### config.mk
export PLATFORM = asap7
export DESIGN_NAME = dvs_polarity_filter_ctrl
export DESIGN_NICKNAME = d
export VERILOG_FILES = /design/src/rtl/dvs_polarity_filter_ctrl.sv
export SDC_FILE = /design/constraint.sdc
export NUM_CORES = 1
export LEC_CHECK = 0
export ABC_AREA = 1
export BUFFER_PORTS_ARGS = -buffer_cell BUFx2_ASAP7_75t_R
export CORE_MARGIN = 1.2
export CORE_UTILIZATION = 45
export CORNER = BC
export CTS_BUF_LIST = BUFx4_ASAP7_75t_R BUFx8_ASAP7_75t_R BUFx16f_ASAP7_75t_R
export CTS_CLUSTER_DIAMETER = 10
export CTS_CLUSTER_SIZE = 30
export DETAILED_ROUTE_END_ITERATION = 12
export PLACE_DENSITY = 0.83
export RECOVER_POWER = 25
export SETUP_SLACK_MARGIN = 15.0
export SLEW_MARGIN = 20
export SYNTH_ARGS = -nofsm -noshare
export SYNTH_HDL_FRONTEND = slang
export SYNTH_SLANG_ARGS = --single-unit
### constraint.sdc
# times in ps, capacitances in fF
create_clock -name clk -period 200 [get_ports clk]
set_input_delay 60 -clock clk [delete_from_list [all_inputs] [get_ports clk]]
set_output_delay 60 -clock clk [all_outputs]
set_load 0.5 [all_outputs]
### src/rtl/dvs_polarity_filter_ctrl.sv
// Polarity filter between the DVS decoder and the RAVENS injector: one output register,
// 1-cycle accept-to-output latency; mode changes wait for the register to drain.
module dvs_polarity_filter_ctrl #(
  parameter int         X_WIDTH    = 8,
  parameter int         Y_WIDTH    = 8,
  parameter int         CNT_WIDTH  = 16,
  parameter logic [1:0] RESET_MODE = 2'b00
) (
  input  logic                 clk,
  input  logic                 rst_n,
  input  logic                 cfg_valid,
  input  logic [1:0]           cfg_mode,
  output logic                 cfg_ready,
  input  logic                 in_valid,
  output logic                 in_ready,
  input  logic [X_WIDTH-1:0]   in_x,
  input  logic [Y_WIDTH-1:0]   in_y,
  input  logic                 in_polarity,
  output logic                 out_valid,
  input  logic                 out_ready,
  output logic [X_WIDTH-1:0]   out_x,
  output logic [Y_WIDTH-1:0]   out_y,
  output logic                 out_polarity,
  output logic [1:0]           mode,
  output logic [CNT_WIDTH-1:0] pass_count,
  output logic [CNT_WIDTH-1:0] drop_count,
  output logic                 busy
);

  typedef enum logic [1:0] {RUN, DRAIN, UPDATE} state_t;

  localparam logic [CNT_WIDTH-1:0] CNT_MAX = {CNT_WIDTH{1'b1}};

  state_t               state_q, state_d;
  logic [1:0]           mode_q, mode_d;
  logic                 out_valid_q, out_valid_d;
  logic [X_WIDTH-1:0]   out_x_q, out_x_d;
  logic [Y_WIDTH-1:0]   out_y_q, out_y_d;
  logic                 out_pol_q, out_pol_d;
  logic [CNT_WIDTH-1:0] pass_q, pass_d;
  logic [CNT_WIDTH-1:0] drop_q, drop_d;

  logic drop;
  logic accept;
  logic pass_load;

  assign drop = (mode_q == 2'b11) | ((mode_q == 2'b01) & ~in_polarity) |
                ((mode_q == 2'b10) & in_polarity);

  always_comb begin
    state_d     = state_q;
    mode_d      = mode_q;
    out_valid_d = out_valid_q;
    out_x_d     = out_x_q;
    out_y_d     = out_y_q;
    out_pol_d   = out_pol_q;
    pass_d      = pass_q;
    drop_d      = drop_q;

    in_ready  = (state_q == RUN) & ~cfg_valid & (~out_valid_q | out_ready);
    accept    = in_valid & in_ready;
    pass_load = accept & ~drop;

    case (state_q)
      RUN:     if (cfg_valid) state_d = DRAIN;
      DRAIN:   if (!out_valid_q || out_ready) state_d = UPDATE;
      UPDATE:  state_d = RUN;
      default: state_d = RUN;
    endcase

    // A pop and a load in the same cycle keep the register full for full throughput.
    if (pass_load) begin
      out_valid_d = 1'b1;
      out_x_d     = in_x;
      out_y_d     = in_y;
      out_pol_d   = in_polarity;
    end else if (out_valid_q && out_ready) begin
      out_valid_d = 1'b0;
    end

    if (state_q == DRAIN && state_d == UPDATE) begin
      mode_d = cfg_mode;
      pass_d = '0;
      drop_d = '0;
    end else if (accept) begin
      if (!drop && pass_q != CNT_MAX) pass_d = pass_q + CNT_WIDTH'(1);
      if (drop && drop_q != CNT_MAX)  drop_d = drop_q + CNT_WIDTH'(1);
    end
  end

  always_ff @(posedge clk) begin
    if (!rst_n) begin
      state_q     <= RUN;
      mode_q      <= RESET_MODE;
      out_valid_q <= 1'b0;
      out_x_q     <= '0;
      out_y_q     <= '0;
      out_pol_q   <= 1'b0;
      pass_q      <= '0;
      drop_q      <= '0;
    end else begin
      state_q     <= state_d;
      mode_q      <= mode_d;
      out_valid_q <= out_valid_d;
      out_x_q     <= out_x_d;
      out_y_q     <= out_y_d;
      out_pol_q   <= out_pol_d;
      pass_q      <= pass_d;
      drop_q      <= drop_d;
    end
  end

  assign cfg_ready    = (state_q == UPDATE);
  assign busy         = (state_q != RUN);
  assign out_valid    = out_valid_q;
  assign out_x        = out_x_q;
  assign out_y        = out_y_q;
  assign out_polarity = out_pol_q;
  assign mode         = mode_q;
  assign pass_count   = pass_q;
  assign drop_count   = drop_q;

endmodule
# Yosys cells after proc, flatten, opt, wreduce, memory -nomap -nowiden
# Index checks and enable logic that the tools add are counted.
[word_totals]
out_inout_bits = 55
ff_bits = 54
input_bits = 24
word_cells = 50
[op_classes]
eq_ne = 8
reduce_logical = 13
addsub = 2
n_bitwise = 14
mux = 5
[ops]
columns = ["op", "n"]
rows = [
  ["adder 16 x 1 -> 16 bit (second input constant)", 2],
  ["inequality test 16 bit (second input constant)", 2],
  ["equality test 2 bit (second input constant)", 4],
  ["AND 1 bit", 6],
  ["NOT 1 bit", 5],
  ["equality test 2 x 1 -> 1 bit (second input constant)", 2],
  ["logical AND 1 bit", 4],
  ["2-to-1 mux 2 bit", 2],
  ["case mux 2 bit (2 select lines)", 1],
  ["AND reduction 2 bit", 2],
  ["nonzero test 2 bit", 2],
  ["bitwise OR 1 bit", 3],
  ["zero test 1 bit", 2],
  ["zero test 2 bit", 1],
  ["2-to-1 mux 1 bit", 2],
  ["OR reduction 2 bit", 1],
  ["logical OR 1 bit", 1],
]

# Logic depth before layout (Yosys ltp)
# Gate-level depths: netlist of run 1.
[logic_depth]
ltp_word = 7
mapped_depth = 9
ltp_nobuf = 8

# Worst setup path before layout of run 1
# No wires, ideal clock.
[synth_path]
path_kind = "input to register"
from = "input port out_ready"
to = "register drop_q[2], in the netlist drop_count[2]"
setup_time_ps = 15.0
t_arrival_ps = 189.8
setup_slack_ps = -4.9
t_required_ps = 185.0
stages = 9
path_buffers = 1
cell_sequence = "INVx1 -> NAND2x2 -> INVx1 -> NOR2x1 -> NOR2x2 -> INVx4 -> BUFx4f -> AO21x1 -> AOI21x1"
[synth_via]
elab_chain_cells = 6
word_cells_on_any_way = 10
cone_classes = "eq/ne (1); mux (2); bitwise (3); reduce/logical (4)"
[synth_lines]
columns = ["item", "line_no", "rtl"]
rows = [
  ["start, declared", "20", "input logic out_ready,"],
  ["logical OR 1 bit", "66", "DRAIN: if (!out_valid_q || out_ready) state_d = UPDATE;"],
  ["2-to-1 mux 2 bit", "66", ""],
  ["case mux 2 bit (2 select lines)", "64", "case (state_q)"],
  ["equality test 2 bit", "81", "if (state_q == DRAIN && state_d == UPDATE) begin"],
  ["logical AND 1 bit", "81", ""],
  ["OR reduction 2 bit (no line)", "-", ""],
  ["end signal, assigned", "109", "drop_q <= drop_d;"],
  ["end, declared", "41", "logic [CNT_WIDTH-1:0] drop_q, drop_d;"],
]
# Parallel ways exist; a longest one is shown, timed or not.
# A chain may end at the register's enable or synchronous reset.

# Worst setup path in the final report of run 1
[layout_path]
from = "register out_valid_q, in the netlist out_valid"
to = "output port in_ready"
[layout_via]
elab_chain_cells = 3
[layout_lines]
columns = ["item", "line_no", "rtl"]
rows = [
  ["start, declared", "36", "logic out_valid_q, out_valid_d;"],
  ["start signal, assigned", "104", "out_valid_q <= out_valid_d;"],
  ["NOT 1 bit", "60", "in_ready = (state_q == RUN) & ~cfg_valid & (~out_valid_q | out_ready);"],
  ["bitwise OR 1 bit", "60", ""],
  ["AND 1 bit", "60", ""],
  ["end, declared", "15", "output logic in_ready,"],
]
# Every way passes these cells.

==> flow_summary.toml, run 1 <==
[clock_network]
numCtsBuffers = 5
htreeDepth = 2
tritoncts = "built"
cts_num_sinks = 54
clockRootBuffer = "BUFx4"
clk_pin_slew_worst_paths_ps = 24
cts_hold_buf = 0
cts_buffer_depth = 2
clock_latency_ps = 46

[timing]
rsz0062_at_grt = "true"
finalWorstSetupSlack_ps = -5.88
worst_pin_slew_ps = 44.4
clock.fmax_ghz = 4.86
finalClockSkew_ps = 3.17
period_share_pct = 103
slew_viol_final = 0
max_slew_margin_pct = 86.1
fin_crit_ps = 206
setup_viol = 2
hold_violations = 0

[yosys]
synth_compound_area_share_pct = 22.3
synth_comb_area_leader = "simple AND/OR/NAND/NOR gates"
netlist_area_um2 = 45.7
syn_inst = 372
seq_area_frac_synth_pct = 34.5
post-synth-top-area-cell = "DFFHQNx1"
yosys.cell_types.count = 28
synth.yosys.warnings = 1
synth_nets = 396
synth_xor_area_share_pct = 4.57
synth_top_cell_area_share_pct = 34.5
yosys.area_share.adder_pct = 0
async_flop_share_pct = 0
synth-seq-cells = 54
yosys.area_share.simple_pct = 29.1
synth_area_leaders = "DFFHQNx1, NAND2x1, NOR2x1, OA21x2, AOI21x1"
synthFlopType = "DFFHQNx1"
syn_avg_cell_area_um2 = 0.123

[pwr]
ir_drop_mv = 5.07
power_uw = 866
p_per_area_nw_per_um2 = 13300
p_seq_share_pct = 49.3
p_leak_uw = 0.0480
power_frac_clock_pct = 30.7
sw_frac_of_total_pct = 27.7
intPower_uw = 626
power.switching_uw = 240
p_comb_share_pct = 20.0

[global_routing]
grt_first_pass_wirelength_um = 1530
grt_pass1_vias = 3502
grt_use_total_pct = 7.45
grt_max_degree = 21
grt_overflow = 0

[layout]
fin_nets = 571
fillers = 483
syn_to_final_growth_pct = 42.9
multi_input_area_um2 = 27.1
diodes = 0
regArea_um2 = 15.8
drive_gt1_share_pct = 55.1

[detailed_routing]
antenna_left = 0
wl_per_cell_um = 1.67
wl_m2_um = 379
drc_errors = 0
wl_m4_um = 90
num_vias = 3682
wl_m3_um = 520
wl_um = 1040
first_iter_violations = 66
firstDrtPassIters = 3
via_per_inst = 5.94

[min_path]
min_path_type = "in -> reg"

[setup_path]
path_cells = "INVx3, NAND2x2, BUFx6f, AND2x4, BUFx6f"
crit_fanout = 2
crit_family = "flip-flops"
start_kind = "flip-flop"
end_kind = "output port"
critical_path.max_stage_delay_ps = 45
timing_worst_setup_path_type = "reg -> out"
r2r_slack_ps = 0.5
arrival_ps = 146
slowest_stage = "DFFHQNx1"
crit_buf_inv = 3
cpMostUsedCell = "BUFx6f"
required_ps = 140

[floorplan]
die_h_um = 12.5
core_area_um2 = 97.1
start_util_pct = 47.0
row_count = 36
fp.dieW_um = 12.5
ios = 79
die_area_um2 = 156

[placed_design]
dpl.hpwl_um = 718
finalWeightedCongestion = 0.576
pre_cts_ws_ps = -13.4
port_buffers = 78

[status]
status = "complete, but fails checks"
failed_checks = "setup timing"

[job]
drv_cap = 0
worst register-to-register path, delay by kind of cell, from the launching register on:
| family | cells | stage delay (ps) |
|---|---|---|
| AO/OA/AOI/OAI | 1 | 15 |
| AND/OR/NAND/NOR | 5 | 72 |
| buffers and inverters | 4 | 60 |
| flip-flops | 1 | 46 |
power groups by stage:
| stage | logic (uW) | clock network, uW | registers [uW] |
|---|---|---|---|
| floorplan | 94.0 | 0 | 444 |
| global placement | 138 | 0 | 444 |
| detailed placement | 140 | 0 | 444 |
| CTS | 151 | 266 | 427 |
| global route | 180 | 278 | 428 |
| finish | 174 | 266 | 427 |
timing repair:
| item | CTS | global route |
|---|---|---|
| pin swaps | 11 | 46 |
| gates resized for setup | 12 | 54 |
| cloned | 1 | 4 |
| setup buffers | 28 | 37 |
| endpoints found under the setup margin | 30 | 70 |
synth_stat cells (2+ instances only):
library cell,count
INVx1,64
NOR2x1,47
AOI211x1,3
AND4x1,3
AND2x2,5
NOR2x2,7
BUFx6f,5
AO31x2,2
AO22x1,2
NOR3x1,4
NAND3x1,3
DFFHQNx1,54
NAND2x1,55
AO21x1,9
AOI21x1,29
NAND2x2,4
BUFx2,4
XOR2x2,13
OA21x2,35
AND3x1,7
OAI21x1,10
per-stage QoR:
| step | cells | area [um^2] | hold slack, ps | TNS (ps) | utilization (%) |
|---|---|---|---|---|---|
| floorplan | 372 | 46.0 | 38.9 | 0 | - |
| global placement | 542 | 55.6 | 39.7 | -219 | 57.2 |
| detailed placement | 542 | 55.6 | 41.0 | -269 | 57.2 |
| CTS | 579 | 59.6 | 25.5 | -3.90 | 61.4 |
| global route | 620 | 65.2 | 24.2 | -113 | 67.2 |
| finish | 620 | 65.2 | 25.6 | -6.93 | 67.2 |
path summary, 6_finish.rpt:
path                  start             end  cells after the start
max               out_valid        in_ready                      5
min             cfg_mode[0]         mode[0]                      2
max reg2reg      state_q[0]  pass_count[14]                     10
min reg2reg  drop_count[15]  drop_count[15]                      1
flip-flops by register name (all words and copies together), names as in the netlist:
signal,flops
drop_count,16
mode,2
out_polarity,1
out_valid,1
out_x,8
out_y,8
pass_count,16
state_q,2
routing by layer:
layer  share of wire [%]  track usage, %  up-vias
M1                     -               -     1505
M2                    37            15.7     1947
M3                    50            15.7      183
M4                   8.7            2.16       47
M5                   4.3            2.53        0
M6                     0               0        0
M7                     0               0        -
cells by family after synthesis:
family,after synthesis
compound gates,90
xor+xnor,13
buf+inv,79
flops,54
simple gates,136
final cells by class:
cell class,instances,area share [%]
Multi-Input combinational cell,241,41.5
Sequential cell,54,24.2
Timing Repair Buffer,174,23.6
Inverter,68,5.50
Tap cell,72,3.22
Clock buffer,6,1.27
Timing Repair inverter,3,0.447
Clock inverter,2,0.335
layout by cell type, fill, tap and decap left out, drive strengths merged:
| cell | instances |
|---|---|
| BUF | 180 |
| INV | 73 |
| NAND2 | 60 |
| NOR2 | 55 |
| DFFHQN | 54 |
| OA21 | 35 |
| AOI21 | 29 |
| XOR2 | 13 |
| OAI21 | 10 |
| AO21 | 9 |
| AND3 | 7 |
| AND2 | 5 |
| NOR3 | 4 |
| NAND3 | 4 |
| AND4 | 3 |
| AOI211 | 3 |
| AO31 | 2 |
| AO22 | 2 |
Note: power is estimated with default switching activity, not from simulation.
==> inputs of run 2 (changes only) <==
--- a/config.mk
+++ b/config.mk
@@ -14,10 +14,11 @@
 export CTS_CLUSTER_DIAMETER = 10
 export CTS_CLUSTER_SIZE = 30
 export DETAILED_ROUTE_END_ITERATION = 12
-export PLACE_DENSITY = 0.83
+export PLACE_DENSITY = 0.8
 export RECOVER_POWER = 25
 export SETUP_SLACK_MARGIN = 15.0
 export SLEW_MARGIN = 20
 export SYNTH_ARGS = -nofsm -noshare
 export SYNTH_HDL_FRONTEND = slang
 export SYNTH_SLANG_ARGS = --single-unit
+export TNS_END_PERCENT = 5
==> constraint.sdc (replaced) <==
# times in ps, capacitances in fF
create_clock -name clk -period 225 [get_ports clk]
set_input_delay 67.5 -clock clk [delete_from_list [all_inputs] [get_ports clk]]
set_output_delay 67.5 -clock clk [all_outputs]
set_load 0.5 [all_outputs]
==> flow_summary.toml, run 2 (synthesis gave the netlist of run 1 again) <==
[setup_path]
start_kind = "flip-flop"
end_kind = "output port"
slowest_stage = "DFFHQNx2"
required_ps = 158
crit_fanout = 2
timing_worst_setup_path_type = "reg -> out"
arrival_ps = 143
r2r_slack_ps = 16
rr_startpoint = "pass_count[3]"
path_cells = "NAND2x2, NOR2x2, AND2x2, BUFx3"
reg2reg_depth = 7
r2r-end = "pass_count[8]"
critical_path.max_stage_delay_ps = 49

[layout]
final_common_cell = "BUFx2"
diodes = 0
fin_nets = 484
final_area_um2 = 54.5
syn_to_final_growth_pct = 19.4
mostFrequentLayoutCells = "BUFx2, INVx1, NAND2x1"
drive_gt1_share_pct = 37.3
utilization_pct = 56.1

[global_routing]
grt_use_total_pct = 7.08
grt_pass1_vias = 3228
grt_first_pass_wirelength_um = 1440
grt_max_degree = 21
grt_overflow = 0

[detailed_routing]
via_per_inst = 5.94
wl_m3_um = 406
num_vias = 3164
firstDrtPassIters = 2
antenna_left = 0
wl_m2_um = 352
wl_um = 877
drc_errors = 0
first_iter_violations = 26
wl_m4_um = 84
wl_per_cell_um = 1.65

[floorplan]
ios = 79
die_h_um = 12.5
die_area_um2 = 156
row_count = 36
start_util_pct = 47.0
core_area_um2 = 97.1
fp.dieW_um = 12.5

[timing]
finalWorstSetupSlack_ps = 14.5
hold_violations = 0
period_share_pct = 93.5
finalClockSkew_ps = 3.45
finalSetupTns_ps = 0
worst_pin_slew_ps = 112
fin_crit_ps = 210
clock.fmax_ghz = 4.75
max_slew_margin_pct = 65.0
setup_viol = 0
rsz0062_at_grt = "true"
slew_viol_final = 0

[placed_design]
dpl.hpwl_um = 688
pre_cts_ws_ps = -12.6
place_area_um2 = 53.5
finalWeightedCongestion = 0.525
port_buffers = 78

[job]
drv_cap = 0

[pwr]
p_per_area_nw_per_um2 = 12500
p_leak_uw = 0.0330
ir_drop_mv = 4.20

[clock_network]
cts_buffer_depth = 2
clock_latency_ps = 45
tritoncts = "built"
cts_num_sinks = 54
clk_pin_slew_worst_paths_ps = 23
clockRootBuffer = "BUFx4"
cts_hold_buf = 0
numCtsBuffers = 5
htreeDepth = 2

[status]
status = "finished, final reports clean"

[min_path]
hold_start = "cfg_mode[0]"
hold_depth = 2
min_path_type = "in -> reg"
hold-path-endpoint = "mode[0]"
run 2: area by class of cell:
type	count	area, um^2
multi-input cells	239	25.5
clock inverters	3	0.248
repair buffers	92	7.19
fillers	513	42.6
inverters	68	3.13
well taps	72	2.10
flip-flops and latches	54	15.8
clock buffers	5	0.510
run 2: power breakdown:
group          switching [uW]  internal (uW)  total (uW)
clock                     126           62.4         188
sequential               5.46            375         380
combinational            59.5           54.8         114
total                     191            492         683
run 2: what timing repair did:
action	CTS	global route
cloned	0	0
setup buffers	3	0
pin swaps	1	1
endpoints found under the setup margin	1	15
resized for setup	2	0
run 2: worst max path at each step:
| stage | from | endpoint | slack, ps |
|---|---|---|---|
| 2_1_floorplan | out_ready | drop_count[2] | 17 |
| 3_3_place_gp | out_ready | pass_count[13] | -7 |
| 3_5_place_dp | out_ready | pass_count[7] | -13 |
| 4_1_cts | state_q[1] | in_ready | 13 |
| 5_1_grt | state_q[0] | in_ready | 9 |
| 6_report | state_q[1] | in_ready | 15 |
run 2: metal layers:
| layer | global-route usage [%] | vias to the layer above | part of all wire, % |
|---|---|---|---|
| M1 | - | 1329 | - |
| M3 | 14.7 | 146 | 46 |
| M7 | 0 | - | 0 |
| M4 | 2.42 | 42 | 9.6 |
| M5 | 1.80 | 0 | 3.8 |
| M2 | 15.5 | 1647 | 40 |
| M6 | 0 | 0 | 0 |
run 2: critical path, delay by kind of cell (launching register included):
family | cells | cell delay, ps
buf+inv | 1 | 12
flops | 1 | 49
simple gates | 3 | 37
run 2: stage by stage:
stage          hold WS [ps]  total power [uW]  std cells
6_report               32.3               683        533
2_1_floorplan          38.9               476        372
5_1_grt                31.5               702        533
4_1_cts                32.1               687        533
3_5_place_dp           40.5               508        522
3_3_place_gp           39.9               507        522
==> inputs of run 3 (changes only) <==
--- a/config.mk
+++ b/config.mk
@@ -15,7 +15,7 @@
 export CTS_CLUSTER_SIZE = 30
 export DETAILED_ROUTE_END_ITERATION = 12
 export PLACE_DENSITY = 0.8
-export RECOVER_POWER = 25
+export RECOVER_POWER = 50
 export SETUP_SLACK_MARGIN = 15.0
 export SLEW_MARGIN = 20
 export SYNTH_ARGS = -nofsm -noshare
==> flow_summary.toml, run 3 (synthesis gave the netlist of run 1 again) <==
[status]
status = "finished, final reports clean"

[pwr]
power_frac_clock_pct = 27.8
intPower_uw = 490
ir_drop_mv = 4.21
p_seq_share_pct = 55.8
power.switching_uw = 191
p_leak_uw = 0.0327
sw_frac_of_total_pct = 28.0
power_uw = 681
p_comb_share_pct = 16.4
p_per_area_nw_per_um2 = 12600

[min_path]
min_path_type = "in -> reg"
hold_start = "cfg_mode[0]"

[setup_path]
arrival_ps = 144
crit_start = "state_q[1]"
crit_end = "in_ready"
rr_startpoint = "drop_count[0]"
r2r_slack_ps = 14
end_kind = "output port"
start_kind = "flip-flop"
timing_worst_setup_path_type = "reg -> out"
crit_fanout = 2
required_ps = 158
reg2reg_depth = 8
r2r-end = "drop_count[3]"
slowest_stage = "DFFHQNx2"
critical_path.max_stage_delay_ps = 46
path_cells = "NAND2x1, NOR2x2, AND2x2, BUFx3"

[detailed_routing]
num_vias = 3168
first_iter_violations = 15
antenna_left = 0
firstDrtPassIters = 2
via_per_inst = 5.94
wl_um = 876
wl_per_cell_um = 1.64
drc_errors = 0

[layout]
multi_input_area_um2 = 25.4
final_area_um2 = 54.1
fin_nets = 484
diodes = 0
regArea_um2 = 15.8
final_common_cell = "BUFx2"
syn_to_final_growth_pct = 18.6
mostFrequentLayoutCells = "BUFx2, INVx1, NAND2x1"
instances_no_fill = 533
drive_gt1_share_pct = 36.7
fillers = 516

[placed_design]
dpl.hpwl_um = 688
place_area_um2 = 53.5
finalWeightedCongestion = 0.525
port_buffers = 78
pre_cts_ws_ps = -12.6
dpl.cell_count = 522

[timing]
hold_violations = 0
clock.fmax_ghz = 4.72
period_share_pct = 94.2
slew_viol_final = 0
finalWorstSetupSlack_ps = 13.0
rsz0062_at_grt = "true"
max_slew_margin_pct = 65.0
whs_ps = 32.1
setup_viol = 0
fin_crit_ps = 212
finalClockSkew_ps = 3.49
worst_pin_slew_ps = 112

[clock_network]
clk_pin_slew_worst_paths_ps = 23
cts_buffer_depth = 2
cts_num_sinks = 54
tritoncts = "built"
clockRootBuffer = "BUFx4"
numCtsBuffers = 5
clock_latency_ps = 45
htreeDepth = 2

[floorplan]
die_h_um = 12.5
die_area_um2 = 156
fp.dieW_um = 12.5
row_count = 36
ios = 79
core_area_um2 = 97.1
start_util_pct = 47.0

[job]
drv_cap = 0

[global_routing]
grt_pass1_vias = 3228
grt_overflow = 0
grt_first_pass_wirelength_um = 1440
grt_use_total_pct = 7.08
grt_max_degree = 21
run 3: metrics by stage:
| step | setup TNS, ps | utilization [%] |
|---|---|---|
| 5_1_grt | 0 | 55.8 |
| 4_1_cts | 0 | 56.1 |
| 3_3_place_gp | -56.7 | 55.1 |
| 2_1_floorplan | 0 | - |
| 6_report | 0 | 55.8 |
| 3_5_place_dp | -133 | 55.1 |
run 3: per-layer routing:
| layer | part of all wire, % | wire length (um) | GRT usage (%) | vias to the layer above |
|---|---|---|---|---|
| M5 | 3.8 | 33 | 1.80 | 0 |
| M6 | 0 | 0 | 0 | 0 |
| M4 | 9.4 | 82 | 2.42 | 42 |
| M7 | 0 | 0 | 0 | - |
| M3 | 47 | 408 | 14.7 | 149 |
| M2 | 40 | 352 | 15.5 | 1648 |
| M1 | - | - | - | 1329 |
run 3: worst min-delay path by stage:
stage	end	slack (ps)	cells after the start
2_1_floorplan	drop_count[2]	39	1
3_3_place_gp	drop_count[2]	40	1
3_5_place_dp	pass_count[15]	41	1
4_1_cts	mode[0]	32	2
5_1_grt	mode[0]	31	2
6_report	mode[0]	32	2
run 3: area by class of cell:
type,instances,area share [%]
clock inverter,3,0.458
multi-input combinational,239,46.9
tap,72,3.88
timing repair buffer,92,13.0
sequential,54,29.1
inverter,68,5.79
clock buffer,5,0.943
run 3: power by group through the flow:
stage	logic, uW	registers (uW)	clock network, uW
2_1_floorplan	81.6	395	0
3_3_place_gp	112	395	0
3_5_place_dp	113	395	0
4_1_cts	116	380	191
5_1_grt	118	381	201
6_report	112	380	189
run 3: critical path: cells and delay by family, from the launching register on:
family / cells / cell delay (ps)
AND/OR/NAND/NOR: 3 / 41
flip-flops: 1 / 46
buffers and inverters: 1 / 12
run 3: what timing repair did:
| action | CTS | global route |
|---|---|---|
| setup endpoints to repair | 1 | 15 |
| resized for setup | 2 | 0 |
| hold buffers | 0 | 0 |
| pin swaps | 1 | 1 |
| setup buffers | 3 | 0 |
